### config.mk
export PLATFORM = asap7
export DESIGN_NAME = digit_to_bin
export DESIGN_NICKNAME = d
export VERILOG_FILES = /design/src/rtl/calc_pkg.sv /design/src/rtl/digit_check.sv /design/src/rtl/digit_to_bin.sv
export SDC_FILE = /design/constraint.sdc
export NUM_CORES = 1
export LEC_CHECK = 0
export BUFFER_PORTS_ARGS = -buffer_cell BUFx2_ASAP7_75t_R
export CORE_AREA = 3 3 15.7 15.9
export CORNER = TC
export DETAILED_ROUTE_END_ITERATION = 12
export DIE_AREA = 0 0 18.7 18.9
export GPL_TIMING_DRIVEN = 0
export PLACE_DENSITY = 0.82
export SKIP_LAST_GASP = 1
export SYNTH_ARGS = -nofsm -noshare
export SYNTH_HDL_FRONTEND = slang
export SYNTH_SLANG_ARGS = --single-unit
### constraint.sdc
# times in ps, capacitances in fF
create_clock -name clk -period 610 [get_ports clk]
set_input_delay 61 -clock clk [delete_from_list [all_inputs] [get_ports clk]]
set_output_delay 61 -clock clk [all_outputs]
set_load 5 [all_outputs]
### src/rtl/calc_pkg.sv
// Shared calculator datapath constants and the digit converter state encoding.
package calc_pkg;

  localparam int unsigned MAX_DIGITS       = 6;
  localparam int unsigned CNT_W            = 4;
  localparam int unsigned BYTE_W           = 8;
  localparam int unsigned IDX_W            = $clog2(MAX_DIGITS + 1);
  localparam int unsigned DIGIT_BASE_DEC   = 0;
  localparam int unsigned DIGIT_BASE_ASCII = 48;

  typedef enum logic [1:0] {
    ST_IDLE = 2'd0,
    ST_CONV = 2'd1,
    ST_DONE = 2'd2
  } state_t;

endpackage

### src/rtl/digit_check.sv
// Classifies one entry byte as a decimal digit and extracts its value.
module digit_check
  import calc_pkg::*;
#(
  parameter int unsigned DIGIT_BASE = DIGIT_BASE_DEC
) (
  input  logic [BYTE_W-1:0] byte_in,
  output logic              is_digit_c,
  output logic [3:0]        value_c
);

  logic [BYTE_W:0] diff;

  // A borrow out of the subtraction means the byte sits below the digit base.
  always_comb begin
    diff       = {1'b0, byte_in} - (BYTE_W + 1)'(DIGIT_BASE);
    is_digit_c = !diff[BYTE_W] && (diff[BYTE_W-1:0] <= BYTE_W'(9));
    value_c    = diff[3:0];
  end

endmodule

### src/rtl/digit_to_bin.sv
// Folds the snapshotted digit entries into an unsigned binary operand,
// one digit per clock, oldest digit first.
module digit_to_bin
  import calc_pkg::*;
#(
  parameter int unsigned DIGIT_BASE = DIGIT_BASE_DEC,
  parameter int unsigned OUT_W      = 20
) (
  input  logic              clk,
  input  logic              rst,
  input  logic              start,
  input  logic [CNT_W-1:0]  count,
  input  logic [BYTE_W-1:0] din0,
  input  logic [BYTE_W-1:0] din1,
  input  logic [BYTE_W-1:0] din2,
  input  logic [BYTE_W-1:0] din3,
  input  logic [BYTE_W-1:0] din4,
  input  logic [BYTE_W-1:0] din5,
  output logic              busy,
  output logic              done,
  output logic [OUT_W-1:0]  value,
  output logic              err,
  output logic              trunc
);

  state_t                               state;
  logic [MAX_DIGITS-1:0][BYTE_W-1:0]    snap;
  logic [OUT_W-1:0]                     acc;
  logic [IDX_W-1:0]                     idx;
  logic                                 err_n;
  logic                                 trunc_n;

  logic [IDX_W-1:0]  start_idx;
  logic [IDX_W-1:0]  cur_idx;
  logic [BYTE_W-1:0] cur_byte;
  logic              cur_ok;
  logic [3:0]        cur_val;

  always_comb begin
    start_idx = (count > CNT_W'(MAX_DIGITS)) ? IDX_W'(MAX_DIGITS) : IDX_W'(count);
    cur_idx   = idx - IDX_W'(1);
    cur_byte  = snap[cur_idx];
  end

  digit_check #(
    .DIGIT_BASE (DIGIT_BASE)
  ) u_digit_check (
    .byte_in    (cur_byte),
    .is_digit_c (cur_ok),
    .value_c    (cur_val)
  );

  always_ff @(posedge clk or posedge rst) begin
    if (rst) begin
      state   <= ST_IDLE;
      snap    <= '0;
      acc     <= '0;
      idx     <= '0;
      err_n   <= 1'b0;
      trunc_n <= 1'b0;
      busy    <= 1'b0;
      done    <= 1'b0;
      value   <= '0;
      err     <= 1'b0;
      trunc   <= 1'b0;
    end else begin
      done <= 1'b0;
      case (state)
        ST_IDLE: begin
          if (start) begin
            snap    <= {din5, din4, din3, din2, din1, din0};
            acc     <= '0;
            idx     <= start_idx;
            trunc_n <= (count > CNT_W'(MAX_DIGITS));
            err_n   <= 1'b0;
            busy    <= 1'b1;
            state   <= (start_idx == '0) ? ST_DONE : ST_CONV;
          end
        end
        ST_CONV: begin
          // A non-digit aborts the fold; the operand reads back as zero.
          if (!cur_ok) begin
            err_n <= 1'b1;
            acc   <= '0;
            state <= ST_DONE;
          end else begin
            acc <= (acc << 3) + (acc << 1) + OUT_W'(cur_val);
            idx <= cur_idx;
            if (cur_idx == '0) state <= ST_DONE;
          end
        end
        ST_DONE: begin
          value <= acc;
          err   <= err_n;
          trunc <= trunc_n;
          done  <= 1'b1;
          busy  <= 1'b0;
          state <= ST_IDLE;
        end
        default: begin
          busy  <= 1'b0;
          state <= ST_IDLE;
        end
      endcase
    end
  end

endmodule

## Word-level counts from Yosys, hierarchy flattened

Cells that the tools add are included.

- Flip-flop bits (word level): 99
- Output and inout port bits: 24
- Input bits: 55
- Word-level logic and storage cells: 59

- Add/sub/neg operators: 3
- Equal/unequal tests: 6
- Bitwise logic cells: 1
- Muxes and demuxes: 20
- $lt $le $gt $ge: 3
- Reduce and logical (&&, ||, !) cells: 10

Operators with widths:

| kind | count |
|---|---|
| $mux 20 | 2 |
| $pmux 20 s2 | 1 |
| $bmux 8 s3 | 1 |
| $add 20x20->20 | 1 |
| $add 20x4->20 | 1 |
| $mux 3 | 3 |
| $le 8x4->1 const B | 1 |
| $mux 2 | 4 |
| $mux 8 | 1 |
| $reduce_and 2->1 | 4 |
| $logic_not 3->1 | 2 |
| $pmux 3 s2 | 1 |
| $reduce_and 3->1 | 2 |
| $gt 4x3->1 const B | 1 |
| $lt 3x4->1 const B | 1 |
| $mux 1 | 4 |
| $ne 2x2->1 const B | 2 |
| $pmux 1 s2 | 2 |
| $pmux 2 s2 | 1 |
| $ne 3x3->1 const B | 1 |
| $sub 3x1->3 const B | 1 |
| $eq 2x1->1 const B | 1 |
| $eq 2x2->1 const B | 1 |
| $logic_not 2->1 | 1 |
| other kinds (3) | 3 |

## Depth between registers and ports, before layout

Gate-level depths: netlist of the first run.

- Word-level depth: 6
- Depth in mapped cells: 14
- Gate-level depth less buffers: 12

## Cells and area by module

A second synthesis of the first run with hierarchy kept.

- Cell total of the unflattened synthesis: 709
- Area, all modules: 95.907 um^2

By module, submodules not included:

| module | area each (um^2) | cells an instance | instances |
|---|---|---|---|
| digit_to_bin | 95.266 | 702 | 1 |
| digit_check | 0.642 | 7 | 1 |

## Worst setup path before layout of the first run

OpenSTA, ideal clock, no wires.

- Path kind: register to register
- Start: register idx[1]
- End: register acc[15]
- Data arrival time: 501.0 ps
- Cell stages (with the launch flop): 13
- Path buffers: 1
- Slack: 88.4 ps
- Library setup time: 20.6 ps
- Clock period less this slack: 521.6 ps
- Path through: DFFASRHQNx1 -> AND2x4 -> XNOR2x2 -> OR3x1 -> OA21x2 -> BUFx2 -> FAx1 -> NOR3x1 -> AND4x1 -> AO22x1 -> AOI211x1 -> XNOR2x2 -> AO22x1

- Longest elaborated chain between the ends: 6

RTL lines:

| item | line | RTL |
|---|---|---|
| start: declaration | digit_to_bin.sv:29 | `logic [IDX_W-1:0] idx;` |
| start signal: assignment | digit_to_bin.sv:73 | `idx <= start_idx;` |
| start signal: assignment | digit_to_bin.sv:88 | `idx <= cur_idx;` |
| $sub 3x1->3 (*) | digit_to_bin.sv:41 | `cur_idx = idx - IDX_W'(1);` |
| $bmux 8 s3 (*) | digit_to_bin.sv:42 | `cur_byte = snap[cur_idx];` |
| $mux 8 (not written as such) (*) | digit_to_bin.sv:42 |  |
| $add 20x4->20 / $le 8x4->1 (equally long branches) | digit_to_bin.sv:87, digit_check.sv:17 |  |
| $mux 20 (*) | digit_to_bin.sv:82 | `if (!cur_ok) begin` |
| $pmux 20 s2 (*) | digit_to_bin.sv:68 | `case (state)` |
| end signal: assignment | digit_to_bin.sv:87 | `acc <= (acc << 3) + (acc << 1) + OUT_W'(cur_val);` |
| end: declaration | digit_to_bin.sv:28 | `logic [OUT_W-1:0] acc;` |

Mark *: on every way between the ends. The rest lies on a longest branch, timed or not. The select of a mux whose other input is x is not followed.
A chain may end at the register's enable or synchronous reset.

## Worst setup path in the final report of the first run

Same ends and word-level chain as after synthesis.

==> results of run 1 <==
-- worst max-delay path by stage --
stage	startpoint	end	slack, ps	cells past startpoint
3_5_place_dp	idx[1]	acc[15]	40	12
5_1_grt	idx[1]	acc[15]	12	12
6_report	idx[1]	acc[15]	35	12
2_1_floorplan	idx[1]	acc[15]	88	12
4_1_cts	idx[1]	acc[15]	37	12
3_3_place_gp	idx[1]	acc[15]	46	12
-- per-stage QoR --
stage          power (W)  hold slack, ps
2_1_floorplan   0.000843            63.4
3_3_place_gp    0.000932            65.7
3_5_place_dp    0.000943            66.7
4_1_cts          0.00106            4.80
5_1_grt          0.00109            2.30
6_report         0.00106            5.72
-- synthesized netlist by cell type, types with 8 or more instances --
library cell  number
OAI21x1            9
AO32x1            12
AO21x1            21
XNOR2x2           33
AO22x1            12
INVx1             70
MAJx2             11
DFFASRHQNx1       99
AND4x1            10
BUFx2             41
XOR2x2            10
AND2x2            30
NAND2x1           63
OR3x1             52
AO221x1            8
NOR2x1            20
AND3x1            22
OA211x2           12
OR2x2             24
OA21x2            78
-- cell type report --
type,instances,area [um2],share of cell area [%]
tie cells,99,4.33,3.90
well taps,92,2.68,2.42
repair buffers,81,6.63,5.98
clock buffers,10,1.12,1.01
flip-flops and latches,99,37.5,33.8
multi-input cells,469,50.7,45.7
clock inverters,6,1.57,1.42
inverters,70,3.09,2.79
plain buffers,44,3.31,2.98
-- registers in the layout, summed over array words and instances (netlist names), 2 cells and up --
signal	flops
value	20
acc	20
snap	48
idx	3
state	2
-- cell usage in the layout (no fill, tap or decap), types with 3 or more instances in the layout --
| cell type | n |
|---|---|
| BUFx2 | 120 |
| DFFASRHQNx1 | 99 |
| TIEHIx1 | 99 |
| OA21x2 | 78 |
| INVx1 | 69 |
| NAND2x1 | 63 |
| OR3x1 | 52 |
| XNOR2x2 | 33 |
| AND2x2 | 30 |
| OR2x2 | 24 |
| AND3x1 | 22 |
| AO21x1 | 21 |
| NOR2x1 | 20 |
| AO22x1 | 12 |
| OA211x2 | 12 |
| AO32x1 | 12 |
| MAJx2 | 11 |
| XOR2x2 | 10 |
| AND4x1 | 10 |
| OAI21x1 | 9 |
| BUFx4 | 9 |
| AO221x1 | 8 |
| AOI211x1 | 7 |
| AOI21x1 | 7 |
| OR4x1 | 6 |
| AOI22x1 | 4 |
| AO211x2 | 3 |
-- power by group through the flow --
stage / clock [W] / sequential [W] / combinational (W)
2_1_floorplan: 0 / 0.000344 / 0.000499
3_3_place_gp: 0 / 0.000349 / 0.000582
3_5_place_dp: 0 / 0.000349 / 0.000594
4_1_cts: 0.000120 / 0.000343 / 0.000596
5_1_grt: 0.000126 / 0.000347 / 0.000621
6_report: 0.000120 / 0.000343 / 0.000595
-- worst max-delay path, stage by stage, from the launching register on --
cell	delay, ps
DFFASRHQNx1	79
AND2x4	30
XNOR2x2	46
OR3x1	32
OA21x2	18
BUFx2	25
FAx1	120
NOR3x1	33
AND4x1	34
AO22x1	40
AOI211x1	40
XNOR2x2	38
AO22x1	22
-- routing by layer --
layer	track usage [%]	vias to the layer above
M7	0	-
M5	2.90	4
M6	0	0
M4	3.20	88
M1	-	2607
M2	14.8	3784
M3	14.6	479
-- what timing repair did --
action,4_1_cts,5_1_grt
resized for setup,0,0
endpoints found under the hold margin,7,0
setup buffers,0,0
endpoints found under the setup margin,0,0
hold buffers,1,0
-- kinds of logic (layout without fill, tap and decap cells) --
family                     Yosys count  after routing  share of synthesized area, %
other                                1             99                        0.0462
AOI/OAI and AO/OA                  179            179                          22.1
xor gates and xnor gates            43             43                          7.29
and+or+nand+nor                    234            234                          22.2
adders and majority gates           13             13                          1.96
DFF                                 99             99                          39.6
buffers and inverters              114            211                          6.73
==> flow_summary.json, run 1 <==
{
  "wl_per_cell_um": 2.22,
  "utilization_pct": 70.7,
  "p_per_area_mw_per_mm2": 9530,
  "n_fill_cell": 801,
  "syn_inst": 683,
  "antenna_cells": 0,
  "internal-power_w": 0.000618,
  "fp.coreArea_um2": 157,
  "wl_m3_um": 1070,
  "drc": 0,
  "maxSlewViolCount": 0,
  "period_share_pct": 94.3,
  "clk_pin_slew_ps": 33,
  "power_leakage_nw": 83.6,
  "cts-root-buf": "BUFx4",
  "path_class": "reg -> reg",
  "worstPathArrival_ps": 628,
  "fmax_ghz": 1.74,
  "syn_to_final_growth_pct": 17.3,
  "grt.total_usage_pct": 7.28,
  "dp_cells": 953,
  "fp.dieW_um": 18.7,
  "relSlewSlack_pct": 61.0,
  "drtPass1Iterations": 4,
  "grt-ovfl-total": 0,
  "ys_warn_count": 1,
  "die_h_um": 18.9,
  "grt_pass1_wl_um": 3370,
  "r2r_start": "idx[1]",
  "synth_cell_types": 39,
  "cp-end-kind": "register",
  "dp_hpwl_um": 1710,
  "critPathRequiredTime_ps": 662,
  "tns_ps": 0,
  "reg2reg_to": "acc[15]",
  "seq_area_frac_synth_pct": 39.6,
  "design_area_um2": 111,
  "vias_per_cell": 7.18,
  "port_buffers": 78,
  "numCtsBuffers": 9,
  "cts_tree": "done",
  "power.switching_w": 0.000440,
  "yosys.area.top_type": "DFFASRHQNx1",
  "ys.flop_type": "DFFASRHQNx1",
  "r2r_slack_ps": 35,
  "grt_max_degree": 50,
  "clockBufferDepth": 2,
  "routabilityCongestion": 0.595,
  "final_nets": 930,
  "clk_latency_ps": 70,
  "skew_ps": 5.43,
  "num_vias": 6962,
  "grt_pass1_vias": 6417,
  "combPwrFrac_pct": 56.2,
  "clock-sinks": 99,
  "wirelength_um": 2150,
  "drtAntennaViolNets": 0,
  "tightest_slew_ps": 125,
  "wl_m4_um": 266,
  "rows": 46,
  "final_cells": 970,
  "ios": 79,
  "place_worst_setup_slack_ps": 40.3,
  "peakVddDrop_mv": 2.76,
  "r2r_cells": 12,
  "placed_area_um2": 108,
  "setup_viol": 0,
  "die-area_um2": 353,
  "seqPwrFrac_pct": 32.4,
  "power_frac_clock_pct": 11.3,
  "critPathLaunchType": "register",
  "p_sw_share_pct": 41.6,
  "worst_slack_ps": 34.9,
  "start_util_pct": 60.3,
  "async_flop_share_pct": 100,
  "synth-seq-cells": 99,
  "drv_cap": 0,
  "hold_class": "in -> async",
  "syn_area_per_cell_um2": 0.139,
  "cts_htree_levels": 3,
  "crit_fanout": 8,
  "rsz0062_at_grt": "false",
  "syn-cell-area_um2": 94.7,
  "synth.top_cell.area_share_pct": 39.6,
  "drt_iter0_markers": 216,
  "fin_crit_ps": 575,
  "hold_viol": 0,
  "status": "complete, no violations",
  "synth_area_leaders": "DFFASRHQNx1, OA21x2, NAND2x1",
  "layout-drive-gt1-share_pct": 39.7,
  "wl_m2_um": 699
}
(Power assumes the default switching activity.)
==> inputs of run 2 (changes only) <==
==> constraint.sdc (replaced) <==
# times in ps, capacitances in fF
create_clock -name clk -period 610 [get_ports clk]
set_input_delay 30.5 -clock clk [delete_from_list [all_inputs] [get_ports clk]]
set_output_delay 30.5 -clock clk [all_outputs]
set_load 5 [all_outputs]
==> run 2 against run 1 <==
  * Sequential cell count unchanged
  * Routed wire length is 9.5% higher
  * First-iteration DRC count increased by 5.6%
  * Sequential share of layout area decreased by 2.1 points
  * Critical endpoint unchanged
  * Design area up 6.8%
  * Clock power barely moved
  * Worst setup slack got worse by 3.1 ps
==> flow_summary.json, run 2 (same netlist as run 1, synthesis figures left out) <==
{
  "rows": 46,
  "place_worst_setup_slack_ps": 40.3,
  "peakVddDrop_mv": 2.85,
  "critPathRequiredTime_ps": 662,
  "max_stage_delay_ps": 120,
  "hold_class": "in -> reg",
  "final_cells": 1073,
  "whs_ps": 10.1,
  "fp.coreArea_um2": 157,
  "numCtsBuffers": 9,
  "die-area_um2": 353,
  "final_common_cell": "BUFx2",
  "grt_pass1_wl_um": 3650,
  "syn_to_final_growth_pct": 25.2,
  "n_fill_cell": 707,
  "clk_latency_ps": 70,
  "path_class": "reg -> reg",
  "dp_cells": 953,
  "crit_slowest_cell": "FAx1",
  "fin_crit_ps": 578,
  "dp_hpwl_um": 1710,
  "largest-register": "snap",
  "drc": 0,
  "tightest_slew_ps": 125,
  "worstPathArrival_ps": 631,
  "critPathLaunchType": "register",
  "cts_setup_buffers": 0,
  "setup_viol": 0,
  "multi_input_area_um2": 50.7,
  "layout-drive-gt1-share_pct": 46.1,
  "num_vias": 7624,
  "clock-sinks": 99,
  "ios": 79,
  "regArea_um2": 37.5,
  "final_cell_mix": "BUFx2, DFFASRHQNx1, TIEHIx1, OA21x2, INVx1",
  "drtPass1Iterations": 4,
  "cp-end-kind": "register",
  "critPathTopFamily": "simple AND/OR/NAND/NOR gates",
  "grt_max_degree": 50,
  "start_util_pct": 60.3,
  "crit_chain": "AND2x4 > XNOR2x2 > OR3x1 > OA21x2 > BUFx2 > FAx1 > NOR3x1 > AND4x1 > AO22x1 > AOI211x1 > XNOR2x2 > AO22x1",
  "top_regs": "snap: 48 flops, acc: 20 flops, value: 20 flops",
  "wl_m3_um": 1250,
  "p_per_area_mw_per_mm2": 9090,
  "status": "complete, no violations",
  "die_h_um": 18.9,
  "relSlewSlack_pct": 61.0,
  "maxSlewViolCount": 0,
  "fmax_ghz": 1.73,
  "cts_hold_buffers": 103,
  "utilization_pct": 75.5,
  "grt.total_usage_pct": 7.90,
  "power_leakage_nw": 90.7,
  "grt-ovfl-total": 0,
  "drv_cap": 0,
  "wl_per_cell_um": 2.19,
  "port_buffers": 78,
  "skew_ps": 6.28,
  "hold_path_depth": 4,
  "vias_per_cell": 7.11,
  "cts_htree_levels": 3,
  "drtAntennaViolNets": 0,
  "crit_fanout": 8,
  "crit_buf_inv": 1,
  "clk_pin_slew_ps": 35,
  "cts-root-buf": "BUFx4",
  "wirelength_um": 2350,
  "largest_reg_flops": 48,
  "tns_ps": 0,
  "wl_m4_um": 263,
  "hold_viol": 0,
  "wl_m2_um": 739,
  "clockBufferDepth": 2,
  "worst_slack_ps": 31.8,
  "period_share_pct": 94.8,
  "antenna_cells": 0,
  "rsz0062_at_grt": "false",
  "cts_tree": "done",
  "crit_cells": 12,
  "drt_iter0_markers": 228,
  "final_nets": 1033,
  "grt_pass1_vias": 7118,
  "routabilityCongestion": 0.595,
  "fp.dieW_um": 18.7,
  "r2r_cells": 12,
  "cts_resized": 0
}
-- run 2: routing by layer --
layer  vias up  GRT usage, %  share of wire (%)
M5           0          2.53                4.2
M3         574          17.2                 53
M7           -             0                  0
M2        4162          15.6                 31
M4          75          2.79                 11
M1        2813             -                  -
M6           0             0                  0
-- run 2: final timing paths --
| check | start | end | slack [ps] |
|---|---|---|---|
| max reg2reg | idx[1] | acc[15] | 32 |
| min reg2reg | snap[10] | snap[10] | 67 |
| min in group asynchronous | rst | done | 13 |
| max | idx[1] | acc[15] | 32 |
| max in group asynchronous | rst | snap[34] | 500 |
| min | din3[4] | snap[28] | 10 |
-- run 2: cell type report --
type                    instances  area share [%]
multi-input cells             469            42.8
flip-flops and latches         99            31.7
repair buffers                184            11.9
tie cells                      99            3.65
plain buffers                  44            2.79
inverters                      70            2.61
well taps                      92            2.26
clock inverters                 6            1.33
clock buffers                  10           0.947
-- run 2: tightest hold or removal path, stage by stage --
cell	delay, ps
BUFx2	15
BUFx2	17
BUFx2	17
OA21x2	22
-- run 2: per-stage QoR --
step | total power [W] | area, um2
3_3_place_gp | 0.000932 | 107
5_1_grt | 0.00111 | 118
3_5_place_dp | 0.000943 | 108
4_1_cts | 0.00107 | 118
2_1_floorplan | 0.000843 | 98.9
6_report | 0.00108 | 118
-- run 2: power breakdown --
group	internal (W)	switching, W	total [W]
Sequential	0.000298	0.0000465	0.000345
Clock	0.0000423	0.0000789	0.000121
Combinational	0.000286	0.000325	0.000611
==> inputs of run 3 (changes only) <==
--- a/config.mk
+++ b/config.mk
@@ -6,13 +6,16 @@
 export NUM_CORES = 1
 export LEC_CHECK = 0
 export BUFFER_PORTS_ARGS = -buffer_cell BUFx2_ASAP7_75t_R
-export CORE_AREA = 3 3 15.7 15.9
+export CORE_AREA = 3 3 15.8 16
 export CORNER = TC
+export CTS_BUF_LIST = BUFx16f_ASAP7_75t_R
 export DETAILED_ROUTE_END_ITERATION = 12
-export DIE_AREA = 0 0 18.7 18.9
+export DIE_AREA = 0 0 18.8 19
 export GPL_TIMING_DRIVEN = 0
 export PLACE_DENSITY = 0.82
 export SKIP_LAST_GASP = 1
 export SYNTH_ARGS = -nofsm -noshare
 export SYNTH_HDL_FRONTEND = slang
+export SYNTH_HIERARCHICAL = 1
+export SYNTH_MINIMUM_KEEP_SIZE = 0
 export SYNTH_SLANG_ARGS = --single-unit
==> run 3 against run 2 <==
  * Critical path depth grew 3
  * Non-clock buffer count shrank 100
  * Worst hold slack lost 9.0 ps
  * Critical path type unchanged
  * Critical endpoint is now acc[18]
  * Largest cell class unchanged
==> flow_summary.json, run 3 <==
{
  "status": "complete, no violations",
  "critPathLaunchType": "register",
  "wirelength_um": 2230,
  "utilization_pct": 69.9,
  "clk_pin_slew_ps": 17,
  "cpMostUsedCell": "BUFx2",
  "hold_viol": 0,
  "drt_iter0_markers": 177,
  "clock-sinks": 99,
  "cts_htree_levels": 3,
  "hold_class": "in -> reg",
  "die_h_um": 19,
  "antenna_cells": 0,
  "crit_chain": "BUFx2 > BUFx2 > NAND2x1 > OAI22x1 > AO21x1 > BUFx2 > INVx1 > FAx1 > INVx1 > OR5x1 > AO221x1 > AO21x1 > AO32x1 > XOR2x2 > OAI22x1",
  "r2r_slack_ps": 17,
  "yosys.area.top_type": "DFFASRHQNx1",
  "synth-seq-cells": 99,
  "ios": 79,
  "fp.dieW_um": 18.8,
  "syn_inst": 709,
  "ys.flop_type": "DFFASRHQNx1",
  "design_area_um2": 113,
  "worstPathArrival_ps": 619,
  "relSlewSlack_pct": 61.3,
  "dp_hpwl_um": 1750,
  "maxSlewViolCount": 0,
  "synth_cell_types": 34,
  "grt_pass1_wl_um": 3480,
  "ys_warn_count": 33,
  "tns_ps": 0,
  "top_regs": "snap: 48 flops, acc: 20 flops, value: 20 flops",
  "crit_slowest_cell": "NAND2x1",
  "layout-drive-gt1-share_pct": 42.1,
  "period_share_pct": 97.3,
  "routabilityCongestion": 0.565,
  "cts_setup_buffers": 0,
  "placed_area_um2": 109,
  "synth.top_cell.area_share_pct": 39.1,
  "hold_path_depth": 2,
  "largest_reg_flops": 48,
  "crit_fanout": 10,
  "grt_max_degree": 44,
  "rows": 47,
  "async_flop_share_pct": 100,
  "die-area_um2": 357,
  "cts_tree": "done",
  "fmax_ghz": 1.69,
  "max_stage_delay_ps": 63,
  "final_cell_mix": "BUFx2, DFFASRHQNx1, TIEHIx1, OA21x2, INVx1",
  "synth_area_leaders": "DFFASRHQNx1, OA21x2, NAND2x1",
  "drc": 0,
  "numCtsBuffers": 9,
  "drtAntennaViolNets": 0,
  "tightest_slew_ps": 124,
  "r2r_cells": 15,
  "grt_pass1_vias": 6793,
  "clockBufferDepth": 2,
  "port_buffers": 78,
  "cts-root-buf": "BUFx16f",
  "grt.total_usage_pct": 7.50,
  "clk_latency_ps": 51,
  "skew_ps": 6.10,
  "p_per_area_mw_per_mm2": 10100,
  "power_leakage_nw": 91.8,
  "syn_area_per_cell_um2": 0.135,
  "syn_to_final_growth_pct": 17.8,
  "synth_common_cells": "DFFASRHQNx1, OA21x2, INVx1, NAND2x1, OR3x1",
  "final_nets": 955,
  "rsz0062_at_grt": "false",
  "yosysMostFrequentCell": "DFFASRHQNx1",
  "start_util_pct": 59.3,
  "largest-register": "snap",
  "seq_area_frac_synth_pct": 39.1,
  "drtPass1Iterations": 4,
  "num_vias": 7170,
  "wl_per_cell_um": 2.23,
  "path_class": "reg -> reg",
  "syn-cell-area_um2": 95.9,
  "cp-end-kind": "register",
  "grt-ovfl-total": 0,
  "fin_crit_ps": 593,
  "setup_viol": 0,
  "critPathRequiredTime_ps": 635,
  "final_common_cell": "BUFx2",
  "vias_per_cell": 7.18,
  "drv_cap": 0,
  "peakVddDrop_mv": 3.15,
  "fp.coreArea_um2": 162
}
run 3: path summary, 6_finish.rpt:
check | from | endpoint
min in group asynchronous | rst | value[17]
min | din5[0] | snap[40]
max reg2reg | idx[1] | acc[18]
max | idx[1] | acc[18]
min reg2reg | idx[2] | idx[2]
max in group asynchronous | rst | value[4]
run 3: through the flow:
stage          worst slack [ps]  std cells  power (W)  hold slack (ps)
4_1_cts                    19.3        998    0.00114             1.76
3_3_place_gp               28.7        979   0.000943             56.9
3_5_place_dp               24.2        981   0.000951             47.1
2_1_floorplan              82.1        807   0.000850             41.2
5_1_grt                  0.0193        998    0.00117             1.40
6_report                   16.6        998    0.00114             1.09
run 3: routing by layer:
layer | GRT usage, % | wire (um) | vias up
M1 | - | - | 2676
M2 | 14.3 | 684 | 3953
M3 | 15.7 | 1130 | 476
M4 | 3.08 | 266 | 65
M5 | 3.40 | 141 | 0
M6 | 0 | 0 | 0
M7 | 0 | 0 | -
run 3: kinds of logic (layout without fill, tap and decap cells):
kind of cell / count (synthesis) / in the layout / share of synthesized area [%]
other: 1 / 99 / 0.0456
XOR/XNOR: 48 / 48 / 8.07
flip-flops: 99 / 99 / 39.1
AND/OR/NAND/NOR: 212 / 212 / 19.6
adder cells (fa/ha/maj): 12 / 12 / 1.72
buffers and inverters: 125 / 222 / 7.33
AO/OA/AOI/OAI: 212 / 212 / 24.1
run 3: layout make-up:
cell class | instances | area (um2)
fill | 830 | 48.8
sequential | 99 | 37.5
tie | 99 | 4.33
clock inverter | 7 | 0.539
multi-input combinational | 484 | 51.4
clock buffer | 9 | 2.89
tap | 94 | 2.74
timing repair buffer | 81 | 6.52
inverter | 78 | 3.44
buffer | 47 | 3.62
run 3: power breakdown:
| part | leakage (nW) | total, W | internal, W | switching, W |
|---|---|---|---|---|
| logic | 69.3 | 0.000603 | 0.000283 | 0.000320 |
| registers | 17.3 | 0.000348 | 0.000299 | 0.0000487 |
| clock network | 5.19 | 0.000186 | 0.000106 | 0.0000799 |
run 3: what timing repair did:
item | in CTS | in global routing
endpoints found under the setup margin | 0 | 2
hold endpoints to repair | 19 | 0
hold buffers | 1 | 0
resized for setup | 0 | 1
run 3: worst max-delay path: cells and delay by family (launching register included):
family          cells  cell delay [ps]
simple gates        2              115
buf+inv             5              125
xor+xnor            1               30
compound gates      6              175
flops               1               54
fa+ha+maj           1               63
